<file path="src/rtl/pcie_phy_pkg.sv">
// ---------------------------------------------------------------------------
// pcie_phy_pkg
//   Definitions shared by the PHY lane blocks.
//   PHY_COM    : alignment / idle symbol that the lane transmitter sends when idle.
//   sp_state_t : state encoding of the receive-side deserializer (serial_paralelo).
// ---------------------------------------------------------------------------
package pcie_phy_pkg;

    localparam logic [7:0] PHY_COM = 8'hBC;

    typedef enum logic [1:0] {
        SP_SEARCH  = 2'd0,
        SP_LOCKING = 2'd1,
        SP_ACTIVE  = 2'd2
    } sp_state_t;

endpackage

</file>
<file path="src/rtl/serial_paralelo.sv">
// ---------------------------------------------------------------------------
// serial_paralelo
//   Receive-side deserializer of the PHY lane. It shifts in one serial bit per
//   clk_32f edge, MSB first. To find byte alignment it hunts for COM_SYMBOL.
//   It locks after LOCK_COMS consecutive aligned COMs. Once locked, it delivers
//   each non-COM byte with a single-cycle valid strobe.
//
//   Parameters
//     COM_SYMBOL    : alignment / idle symbol (default PHY_COM = 8'hBC)
//     LOCK_COMS     : aligned COMs needed to reach ACTIVE (1..15)
//     TIMEOUT_BYTES : loss-of-lock window in bytes (only with the macro below)
//
//   Ports
//     clk_32f   in  : bit clock, one serial bit per rising edge
//     reset     in  : asynchronous, active-low reset
//     data_in   in  : serial bit, MSB of each byte first
//     data_out  out : last delivered byte; holds between strobes
//     valid_out out : one-cycle strobe per delivered byte
//     active    out : high while locked (ACTIVE)
//
//   Build option
//     SERIAL_PARALELO_TIMEOUT_EN : when defined, ACTIVE falls back to SEARCH
//       after TIMEOUT_BYTES consecutive non-COM bytes. The byte that hits the
//       limit is still delivered. When undefined, ACTIVE is left only by reset.
// ---------------------------------------------------------------------------
module serial_paralelo
    import pcie_phy_pkg::*;
#(
    parameter logic [7:0] COM_SYMBOL    = PHY_COM,
    parameter int         LOCK_COMS     = 4,
    parameter int         TIMEOUT_BYTES = 16
) (
    input  logic       clk_32f,
    input  logic       reset,
    input  logic       data_in,
    output logic [7:0] data_out,
    output logic       valid_out,
    output logic       active
);

    localparam logic [3:0] LOCK_COMS_C = 4'(LOCK_COMS);

    if (LOCK_COMS < 1 || LOCK_COMS > 15 || TIMEOUT_BYTES < 1) begin : g_bad_cfg
        $error("serial_paralelo: LOCK_COMS must be 1..15 and TIMEOUT_BYTES >= 1");
    end

    // Only the seven most recent bits are kept. The eighth bit of the
    // candidate byte is the one arriving on the current edge.
    logic [6:0] sr_reg;
    logic [2:0] bit_cnt_reg;
    logic [3:0] com_cnt_reg;
    sp_state_t  state_reg;

    logic [7:0] candidate;
    logic       is_com;
    logic       boundary;

    assign candidate = {sr_reg, data_in};
    assign is_com    = (candidate == COM_SYMBOL);
    assign boundary  = (bit_cnt_reg == 3'd7);

`ifdef SERIAL_PARALELO_TIMEOUT_EN
    localparam int TO_W = $clog2(TIMEOUT_BYTES + 1);
    logic [TO_W-1:0] to_cnt_reg;
    logic [TO_W-1:0] to_cnt_next;
    assign to_cnt_next = to_cnt_reg + TO_W'(1);
`endif

    always_ff @(posedge clk_32f or negedge reset) begin
        if (!reset) begin
            sr_reg      <= '0;
            bit_cnt_reg <= '0;
            com_cnt_reg <= '0;
            state_reg   <= SP_SEARCH;
            data_out    <= 8'h00;
            valid_out   <= 1'b0;
            active      <= 1'b0;
`ifdef SERIAL_PARALELO_TIMEOUT_EN
            to_cnt_reg  <= '0;
`endif
        end else begin
            sr_reg      <= candidate[6:0];
            bit_cnt_reg <= bit_cnt_reg + 3'd1;
            valid_out   <= 1'b0;

            case (state_reg)
                // Every edge is a possible alignment point. A hit restarts the
                // bit counter, so the next boundary is 8 edges later.
                SP_SEARCH: begin
                    if (is_com) begin
                        bit_cnt_reg <= 3'd0;
                        com_cnt_reg <= 4'd1;
                        if (LOCK_COMS == 1) begin
                            state_reg <= SP_ACTIVE;
                            active    <= 1'b1;
`ifdef SERIAL_PARALELO_TIMEOUT_EN
                            to_cnt_reg <= '0;
`endif
                        end else begin
                            state_reg <= SP_LOCKING;
                        end
                    end
                end

                SP_LOCKING: begin
                    if (boundary) begin
                        if (is_com) begin
                            com_cnt_reg <= com_cnt_reg + 4'd1;
                            if (com_cnt_reg + 4'd1 == LOCK_COMS_C) begin
                                state_reg <= SP_ACTIVE;
                                active    <= 1'b1;
`ifdef SERIAL_PARALELO_TIMEOUT_EN
                                to_cnt_reg <= '0;
`endif
                            end
                        end else begin
                            state_reg   <= SP_SEARCH;
                            com_cnt_reg <= 4'd0;
                        end
                    end
                end

                SP_ACTIVE: begin
                    if (boundary) begin
                        if (!is_com) begin
                            data_out  <= candidate;
                            valid_out <= 1'b1;
`ifdef SERIAL_PARALELO_TIMEOUT_EN
                            to_cnt_reg <= to_cnt_next;
                            if (to_cnt_next == TO_W'(TIMEOUT_BYTES)) begin
                                state_reg   <= SP_SEARCH;
                                active      <= 1'b0;
                                com_cnt_reg <= 4'd0;
                            end
`endif
                        end
`ifdef SERIAL_PARALELO_TIMEOUT_EN
                        else begin
                            to_cnt_reg <= '0;
                        end
`endif
                    end
                end

                default: begin
                    state_reg <= SP_SEARCH;
                    active    <= 1'b0;
                end
            endcase
        end
    end

endmodule

</file>
<file path="config.mk">
export PLATFORM = ihp-sg13g2
export DESIGN_NAME = serial_paralelo
export DESIGN_NICKNAME = d
export VERILOG_FILES = /design/src/rtl/pcie_phy_pkg.sv /design/src/rtl/serial_paralelo.sv
export SDC_FILE = /design/constraint.sdc
export NUM_CORES = 1
export LEC_CHECK = 0
export ABC_AREA = 1
export ABC_CLOCK_PERIOD_IN_PS = 800
export BUFFER_PORTS_ARGS = -buffer_cell sg13g2_buf_2
export CORE_MARGIN = 20
export CORE_UTILIZATION = 35
export DETAILED_ROUTE_END_ITERATION = 16
export PLACE_DENSITY = 0.65
export SETUP_SLACK_MARGIN = 0.1
export SYNTH_ARGS = -nofsm -noshare
export SYNTH_HDL_FRONTEND = slang
export SYNTH_SLANG_ARGS = --single-unit
</file>
<file path="constraint.sdc">
create_clock -name clk_32f -period 0.8 [get_ports clk_32f]
set_clock_uncertainty 0.05 [all_clocks]
set_input_delay 0 -clock clk_32f [delete_from_list [all_inputs] [get_ports clk_32f]]
set_output_delay 0 -clock clk_32f [all_outputs]
set_load 0.02 [all_outputs]
</file>
==> impl_metrics.ini, run 1 <==
[clocking]
numCtsBuffers = 5
clk_pin_slew_ns = 0.05
clk-insertion-delay-late_ns = 0.20
cts_tree = done
h-tree-depth = 2
cts-root-buf = buf_4
clock_sinks = 26
clockBufferDepth = 2

[timing]
fin_crit_sh_pct = 117
relSlewSlack_pct = 93.4
drv_fanout = 0
worst_pin_slew_ns = 0.164
finalSetupViolCount = 19
hold_viol = 0
fmax_mhz = 1070
maxSlewViolCount = 0
setup_tns_ns = -2.12
rsz0062_at_grt = yes
fin_ws_ns = -0.138
period_minus_slack_ns = 0.938

[pwr]
seqPwrFrac_pct = 62.9
clock_power_share_pct = 14.5
p_sw_uw = 879
power_frac_comb_pct = 22.6
internal_power_uw = 2850
powerDensity_nw_per_um2 = 1380
swShare_pct = 23.6
p_leak_uw = 0.193
peakVddDrop_mv = 14.9

[logic_synthesis]
synth_cell_type_count = 18
synthFlopType = dfrbpq_1
yosysMostFrequentCell = dfrbpq_1
synth_top_area_cell = dfrbpq_1
synth_top_area_share_pct = 59.9
synth_cells = 122
synthTopCellsByArea = dfrbpq_1 (60%), nand2_1 (7.5%), nor2_1 (5.8%), nand2_2 (4.6%), nand3_1 (4.3%)
synthTopCellsByCount = dfrbpq_1 (26), nand2_1 (22), nor2_1 (17)
syn_area_per_cell_um2 = 17.4
seq_area_frac_synth_pct = 59.9
syn_nets = 125
yosysWarnings = 1
synth_seq_cells = 26
synth_area_um2 = 2130

[worst_setup_path]
crit_required_ns = 0.84
path_common_cell = nand2_2
critPathKind = reg -> reg
slowest_delay_ns = 0.21
cp-end-kind = register
crit_path_cell_trace = inv_4 > nand2_2 > nor2_2 > nand3_1 > nand2_2 > nand2_2 > nand2_1 > nand2_2
crit_fanout = 7
start_kind = register
cpMaxStageDelayCell = dfrbpq_2
critPathArrivalTime_ns = 0.98

[grt]
grt_usage_pct = 3.80
grt_pass1_vias = 1002
grt_pass1_wl_um = 5790
grt_max_degree = 9
gr-total-overflow = 0
antenna_found_initial = 0

[place]
hpwl_um = 2590
port_buffers = 12
globalplace.congestion = 0.471

[final_layout]
diodes = 0
nets = 185
layout-drive-gt1-share_pct = 32.2
areaGrowthSynthToFinish_pct = 27.5
fin_util_pct = 48.5
largest_reg_flops = 8

[route]
routed_via_density = 5.05
ant_nets = 0
drt_wl_total_um = 3500
wire_per_inst_um = 19.1
drt_pass1_iterations = 4
drc_errors = 0
vias = 925
drt_iter0_markers = 52

[floorplan]
start_util_pct = 38.1
die_h_um = 118
rows = 19
io_pins = 13
die_w_um = 118
tapCellCount = 0
coreArea_um2 = 5580
dieArea_um2 = 13900

[job]
drv_cap = 0

[outcome]
violations = setup timing
status = finished with violations

[hold_path]
hold_class = in -> reg
## critical path: cells and delay by family (launching register included)
family / cells / cell delay [ns]
buffers and inverters: 1 / 0.03
flip-flops: 1 / 0.21
AND/OR/NAND/NOR: 7 / 0.55
## stage by stage
step | power, uW | instances | area, um^2 | hold WS, ns | setup WS, ns
2_1_floorplan | 2790 | 122 | 2140 | -0.0179 | -0.0549
3_3_place_gp | 3140 | 165 | 2480 | 0.130 | -0.103
3_5_place_dp | 3170 | 165 | 2480 | 0.128 | -0.128
4_1_cts | 3750 | 179 | 2650 | 0.147 | -0.132
5_1_grt | 3910 | 183 | 2710 | 0.184 | -0.238
6_report | 3730 | 183 | 2710 | 0.153 | -0.138
## cell usage in the layout (no fill, tap or decap)
master         netlist  routed
nor2_1              17      15
nand2_2              9      16
inv_2                3       4
inv_4                2       3
nor2b_1              1       1
buf_1                0      36
nand3_1             10      10
nand4_1              1       1
xnor2_1              3       3
dlygate4sd3_1        0       3
a21oi_1              4       4
nor2_2               2       4
nor3_1               2       2
dfrbpq_2             0       8
dfrbpq_1            26      18
mux2_1               1       1
buf_2                0      15
buf_4                0       5
inv_1               11      11
mux2_2               3       3
buf_8                1       1
nand2_1             22      15
o21ai_1              4       4
## final timing paths
check	start	end	slack, ns	cells past startpoint
worst max-delay path	sr_reg[0]	com_cnt_reg[2]	-0.14	8
worst max register to register	sr_reg[0]	com_cnt_reg[2]	-0.14	8
min in group asynchronous	reset	com_cnt_reg[2]	0.36	2
worst min register to register	sr_reg[2]	sr_reg[3]	0.18	0
max in group asynchronous	reset	data_out[3]	0.13	3
worst min-delay path	data_in	com_cnt_reg[1]	0.15	8
## power groups by stage
stage | clock network (uW) | logic, uW | registers [uW]
finish | 541 | 841 | 2350
global route | 612 | 927 | 2370
CTS | 568 | 836 | 2340
detailed placement | 0 | 805 | 2360
global placement | 0 | 786 | 2350
floorplan | 0 | 326 | 2470
## cell families after synthesis
kind of cell	count (synthesis)	share of synthesized area (%)
flip-flops	26	59.9
AND/OR/NAND/NOR	64	25.0
XOR/XNOR	3	2.05
multiplexers	4	3.67
buffers and inverters	17	5.97
AO/OA/AOI/OAI	8	3.41
## layer usage
layer,wire [um],vias to the layer above,GRT usage [%]
Metal1,-,529,-
Metal2,1940,384,9.73
Metal3,1500,12,5.96
Metal4,60,0,0
Metal5,0,-,0
## final cells by class
class                      count  area [um^2]
clock buffer                   6         79.8
fill                         334         2870
clock inverter                 2         10.9
inverter                      16          111
multi-input combinational     79          758
sequential                    26         1290
timing repair buffer          54          463
## repair_timing
item / in CTS / in global routing
setup endpoints to repair: 19 / 19
gates resized for setup: 6 / 9
setup buffers: 3 / 4
hold buffers: 3 / 0
pin swaps: 9 / 7
hold endpoints to repair: 6 / 0
No activity file was read; power rests on OpenSTA's default activity.
==> run 2: changes to the inputs <==
Settings changed: ABC_CLOCK_PERIOD_IN_PS 800 to 1100, PLACE_DENSITY 0.65 to 0.63.
Clock period 0.8 ns to 1.1 ns, I/O delays scaled along.
==> run 2 against run 1 <==
Effect of this change: critical path depth stayed put; setup slack improved by 0.29 ns; the flow now finishes without violations; clock power shrank 32%; final cell count shrank 16%; hold slack worse by 0.14 ns; combinational power decreased by 38%; die area is the same; first-iteration DRC count is 69% lower; sequential share of layout area increased by 5.0 points; critical endpoint unchanged; maximum frequency is 1.5% lower.
==> impl_metrics.ini, run 2 (synthesis gave the netlist of run 1 again) <==
[route]
routed_via_density = 5.54
drc_errors = 0
drt_wl_total_um = 3200
drt_pass1_iterations = 3
wire_per_inst_um = 20.9
drt_iter0_markers = 16
ant_nets = 0
vias = 847

[timing]
worst_pin_slew_ns = 0.232
hold_viol = 0
rsz0062_at_grt = yes
setup_tns_ns = 0
fin_crit_sh_pct = 86.6
maxSlewViolCount = 0
relSlewSlack_pct = 90.8
period_minus_slack_ns = 0.952
fmax_mhz = 1050
drv_fanout = 0
finalSetupViolCount = 0

[final_layout]
layout_commonest_cell = nand2_1
layout-drive-gt1-share_pct = 31.4
layout_common_cells = nand2_1 (21), dfrbpq_1 (19), nor2_1 (14), inv_1 (13), buf_2 (12)
instances_no_fill = 153
nFillCells = 350
areaGrowthSynthToFinish_pct = 15.3
diodes = 0
largest_reg_flops = 8
nets = 156

[clocking]
clockBufferDepth = 2
h-tree-depth = 2
clk-insertion-delay-late_ns = 0.19
clock_sinks = 26
cts_tree = done
numCtsBuffers = 5
cts-root-buf = buf_4
clk_pin_slew_ns = 0.05

[worst_setup_path]
rr_worst_depth = 8
cp-end-kind = register
crit_fanout = 7
cpMaxStageDelayCell = dfrbpq_2
critPathKind = reg -> reg
rrSetupSlack_ns = 0.15
slowest_delay_ns = 0.20
path_common_cell = nand2_2
r2r-end = com_cnt_reg[2]
crit_path_cell_trace = inv_4 > nand2_2 > nor2_2 > nand3_1 > nand2_2 > nand2_2 > nand2_1 > nand2_1
critPathArrivalTime_ns = 0.98
start_kind = register
crit_required_ns = 1.13
crit-reg2reg-launch = sr_reg[0]

[floorplan]
die_w_um = 118
io_pins = 13
rows = 19
coreArea_um2 = 5580
dieArea_um2 = 13900
die_h_um = 118
start_util_pct = 38.1
tapCellCount = 0

[grt]
grt_max_degree = 9
grt_usage_pct = 3.49
grt_pass1_wl_um = 5260
antenna_found_initial = 0
gr-total-overflow = 0
grt_pass1_vias = 905

[hold_path]
hold_class = in -> async

[pwr]
p_total_uw = 2610
powerDensity_nw_per_um2 = 1060
p_leak_uw = 0.206
peakVddDrop_mv = 5.64

[job]
drv_cap = 0

[place]
globalplace.congestion = 0.486
port_buffers = 12
hpwl_um = 2380
placedCellCount = 140

[outcome]
status = complete, no violations
[run 2: cell types whose count changed in the layout (fill, tap and decap cells not counted), moves of 2 or more]
| cell | delta |
|---|---|
| buf_1 | -26 |
| nand2_1 | +6 |
| inv_1 | +2 |
| nand2_2 | -6 |
| buf_2 | -3 |
[run 2: power by group]
group / switching (uW) / internal (uW)
logic: 299 / 225
clock network: 195 / 174
registers: 104 / 1610
[run 2: how the worst max path moves through the flow]
stage | startpoint | end | depth (start not counted)
after CTS | sr_reg[0] | com_cnt_reg[2] | 8
after global routing | sr_reg[5] | com_cnt_reg[2] | 7
after floorplan | sr_reg[0] | data_out[4] | 7
after global placement | sr_reg[3] | data_out[5] | 7
final | sr_reg[0] | com_cnt_reg[2] | 8
after detailed placement | sr_reg[0] | data_out[6] | 8
[run 2: area by class of cell]
cell class	count	area (um^2)	area share (%)
clock buffer	5	72.6	2.96
clock inverter	2	10.9	0.444
inverter	16	103	4.22
multi-input combinational	79	740	30.2
sequential	26	1290	52.5
timing repair buffer	25	238	9.70
[run 2: through the flow]
step	utilization (%)	instance area, um^2	setup WS (ns)	hold slack [ns]
floorplan	-	2130	0.221	-0.0178
global placement	40.5	2260	0.119	0.0655
detailed placement	40.5	2260	0.0873	0.0635
CTS	42.7	2380	0.103	0.00704
global route	43.9	2450	0.0781	0.00749
finish	43.9	2450	0.148	0.00866
[run 2: timing repair]
| action | in CTS | in global routing |
|---|---|---|
| gates resized for setup | 2 | 12 |
| pin swaps | 1 | 8 |
| endpoints found under the setup margin | 4 | 11 |
| cloned | 0 | 0 |
| endpoints found under the hold margin | 2 | 0 |
| setup buffers | 0 | 4 |
| hold buffers | 2 | 0 |
[run 2: worst max-delay path, delay by kind of cell (launching register included)]
family,cells,cell delay (ns)
flip-flops,1,0.20
AND/OR/NAND/NOR,7,0.55
buffers and inverters,1,0.03
[run 2: metal layers]
layer	share of wire [%]	track usage [%]	wire, um
Metal2	53	8.53	1690
Metal3	45	5.75	1460
Metal4	1.9	0	60
Metal5	0	0	0
==> run 3: changes to the inputs <==
Settings changed: RECOVER_POWER set to 100.
==> run 3 against run 2 <==
Effect of this change: setup slack worse by 0.018 ns; hold slack improved by 0.081 ns; die area unchanged; sequential share of layout area rose by 0.38 points; flip-flop and latch count is the same; utilization down 0.68 points; first-iteration DRC count increased by 25%; clock-buffer cell count is the same; critical path depth shrank 1; via count is 0.71% higher; critical path type unchanged; largest cell class unchanged.
==> impl_metrics.ini, run 3 (synthesis gave the netlist of run 1 again) <==
[clocking]
clockBufferDepth = 2
cts_tree = done
clock_sinks = 26
clk_pin_slew_ns = 0.05
clk-insertion-delay-late_ns = 0.19
h-tree-depth = 2
cts-root-buf = buf_4
numCtsBuffers = 5

[timing]
rsz0062_at_grt = yes
maxSlewViolCount = 0
fin_crit_sh_pct = 88.2
setup_tns_ns = 0
hold_viol = 0
period_minus_slack_ns = 0.970
worst_pin_slew_ns = 0.232
relSlewSlack_pct = 90.8
fmax_mhz = 1030
drv_fanout = 0
finalSetupViolCount = 0

[pwr]
peakVddDrop_mv = 5.63
powerDensity_nw_per_um2 = 1060
p_leak_uw = 0.206

[floorplan]
start_util_pct = 38.1
dieArea_um2 = 13900
coreArea_um2 = 5580
io_pins = 13
tapCellCount = 0
rows = 19
die_h_um = 118
die_w_um = 118

[worst_setup_path]
crit_fanout = 3
critPathKind = reg -> reg
cp-end-kind = register
slowest_delay_ns = 0.19
worstSetupPathDepth = 7
crit-reg2reg-launch = sr_reg[5]
setup.worst_path.start = sr_reg[5]
crit_path_cell_trace = inv_1 > nand2_2 > nor2_2 > nand3_1 > nor2_1 > nand3_1 > nand2_1
crit_end = com_cnt_reg[2]
crit_required_ns = 1.13
start_kind = register
path_common_cell = nand3_1
r2r-end = com_cnt_reg[2]
rr_worst_depth = 7
cpMaxStageDelayCell = dfrbpq_1
critPathArrivalTime_ns = 1.00
crit_family = simple AND/OR/NAND/NOR gates
critPathBufInv = 1
rrSetupSlack_ns = 0.13

[place]
port_buffers = 12
placedCellCount = 140
hpwl_um = 2380
globalplace.congestion = 0.486

[route]
drt_iter0_markers = 20
routed_via_density = 5.58
wire_per_inst_um = 20.8
ant_nets = 0
vias = 853
drc_errors = 0
drt_pass1_iterations = 3
drt_wl_total_um = 3180

[grt]
grt_pass1_vias = 905
grt_pass1_wl_um = 5260
gr-total-overflow = 0
grt_max_degree = 9
grt_usage_pct = 3.49
antenna_found_initial = 0

[final_layout]
layout_commonest_cell = dfrbpq_1
layout_common_cells = dfrbpq_1 (25), nand2_1 (22), buf_1 (22), inv_1 (14), nor2_1 (14)
nFillCells = 358
instances_no_fill = 153
diodes = 0
ff_latch_area_um2 = 1280
layout-drive-gt1-share_pct = 18.3
largest_reg_flops = 8
areaGrowthSynthToFinish_pct = 13.5
multi_input_area_um2 = 737
nets = 156

[outcome]
status = complete, no violations

[job]
drv_cap = 0

[hold_path]
hold_class = in -> async
run 3: cell count changes in the layout (fill, tap and decap cells not counted):
cell	delta
buf_1	+12
buf_2	-12
dfrbpq_1	+6
dfrbpq_2	-6
inv_1	+1
inv_2	-1
nand2_1	+1
nand2_2	-1
run 3: power by group:
part | switching (uW) | internal (uW)
logic | 297 | 194
clock network | 195 | 173
registers | 101 | 1600
run 3: per-stage QoR:
stage | util, % | setup slack [ns] | cell area [um^2] | power (uW) | hold slack (ns)
2_1_floorplan | - | 0.221 | 2130 | 2030 | -0.0178
3_3_place_gp | 40.5 | 0.119 | 2260 | 2230 | 0.0655
3_5_place_dp | 40.5 | 0.0873 | 2260 | 2240 | 0.0635
4_1_cts | 42.7 | 0.103 | 2380 | 2610 | 0.00704
5_1_grt | 43.2 | 0.0405 | 2410 | 2700 | 0.120
6_report | 43.2 | 0.130 | 2410 | 2560 | 0.0893
run 3: layer usage:
layer | routed length [um] | global-route usage [%] | vias up
Metal1 | - | - | 470
Metal2 | 1670 | 8.53 | 375
Metal3 | 1450 | 5.75 | 8
Metal4 | 60 | 0 | 0
Metal5 | 0 | 0 | -
run 3: worst min path at each step:
stage / startpoint / endpoint / slack, ns
5_1_grt: reset / sr_reg[6] / 0.12
3_5_place_dp: data_in / sr_reg[0] / 0.06
3_3_place_gp: data_in / sr_reg[0] / 0.07
2_1_floorplan: data_in / sr_reg[0] / -0.02
6_report: reset / sr_reg[6] / 0.09
4_1_cts: reset / state_reg[1] / 0.007
run 3: area by class of cell:
class,count,share of cell area (%)
clock inverters,2,0.451
inverters,16,4.21
clock buffers,5,3.01
repair buffers,25,8.95
multi-input cells,79,30.5
flip-flops and latches,26,52.9
run 3: what timing repair did:
action | 4_1_cts | 5_1_grt
setup buffers | 0 | 4
endpoints found under the setup margin | 4 | 11
gates cloned | 0 | 0
endpoints found under the hold margin | 2 | 0
gates resized for setup | 2 | 12
hold buffers | 2 | 0
pin swaps | 1 | 8
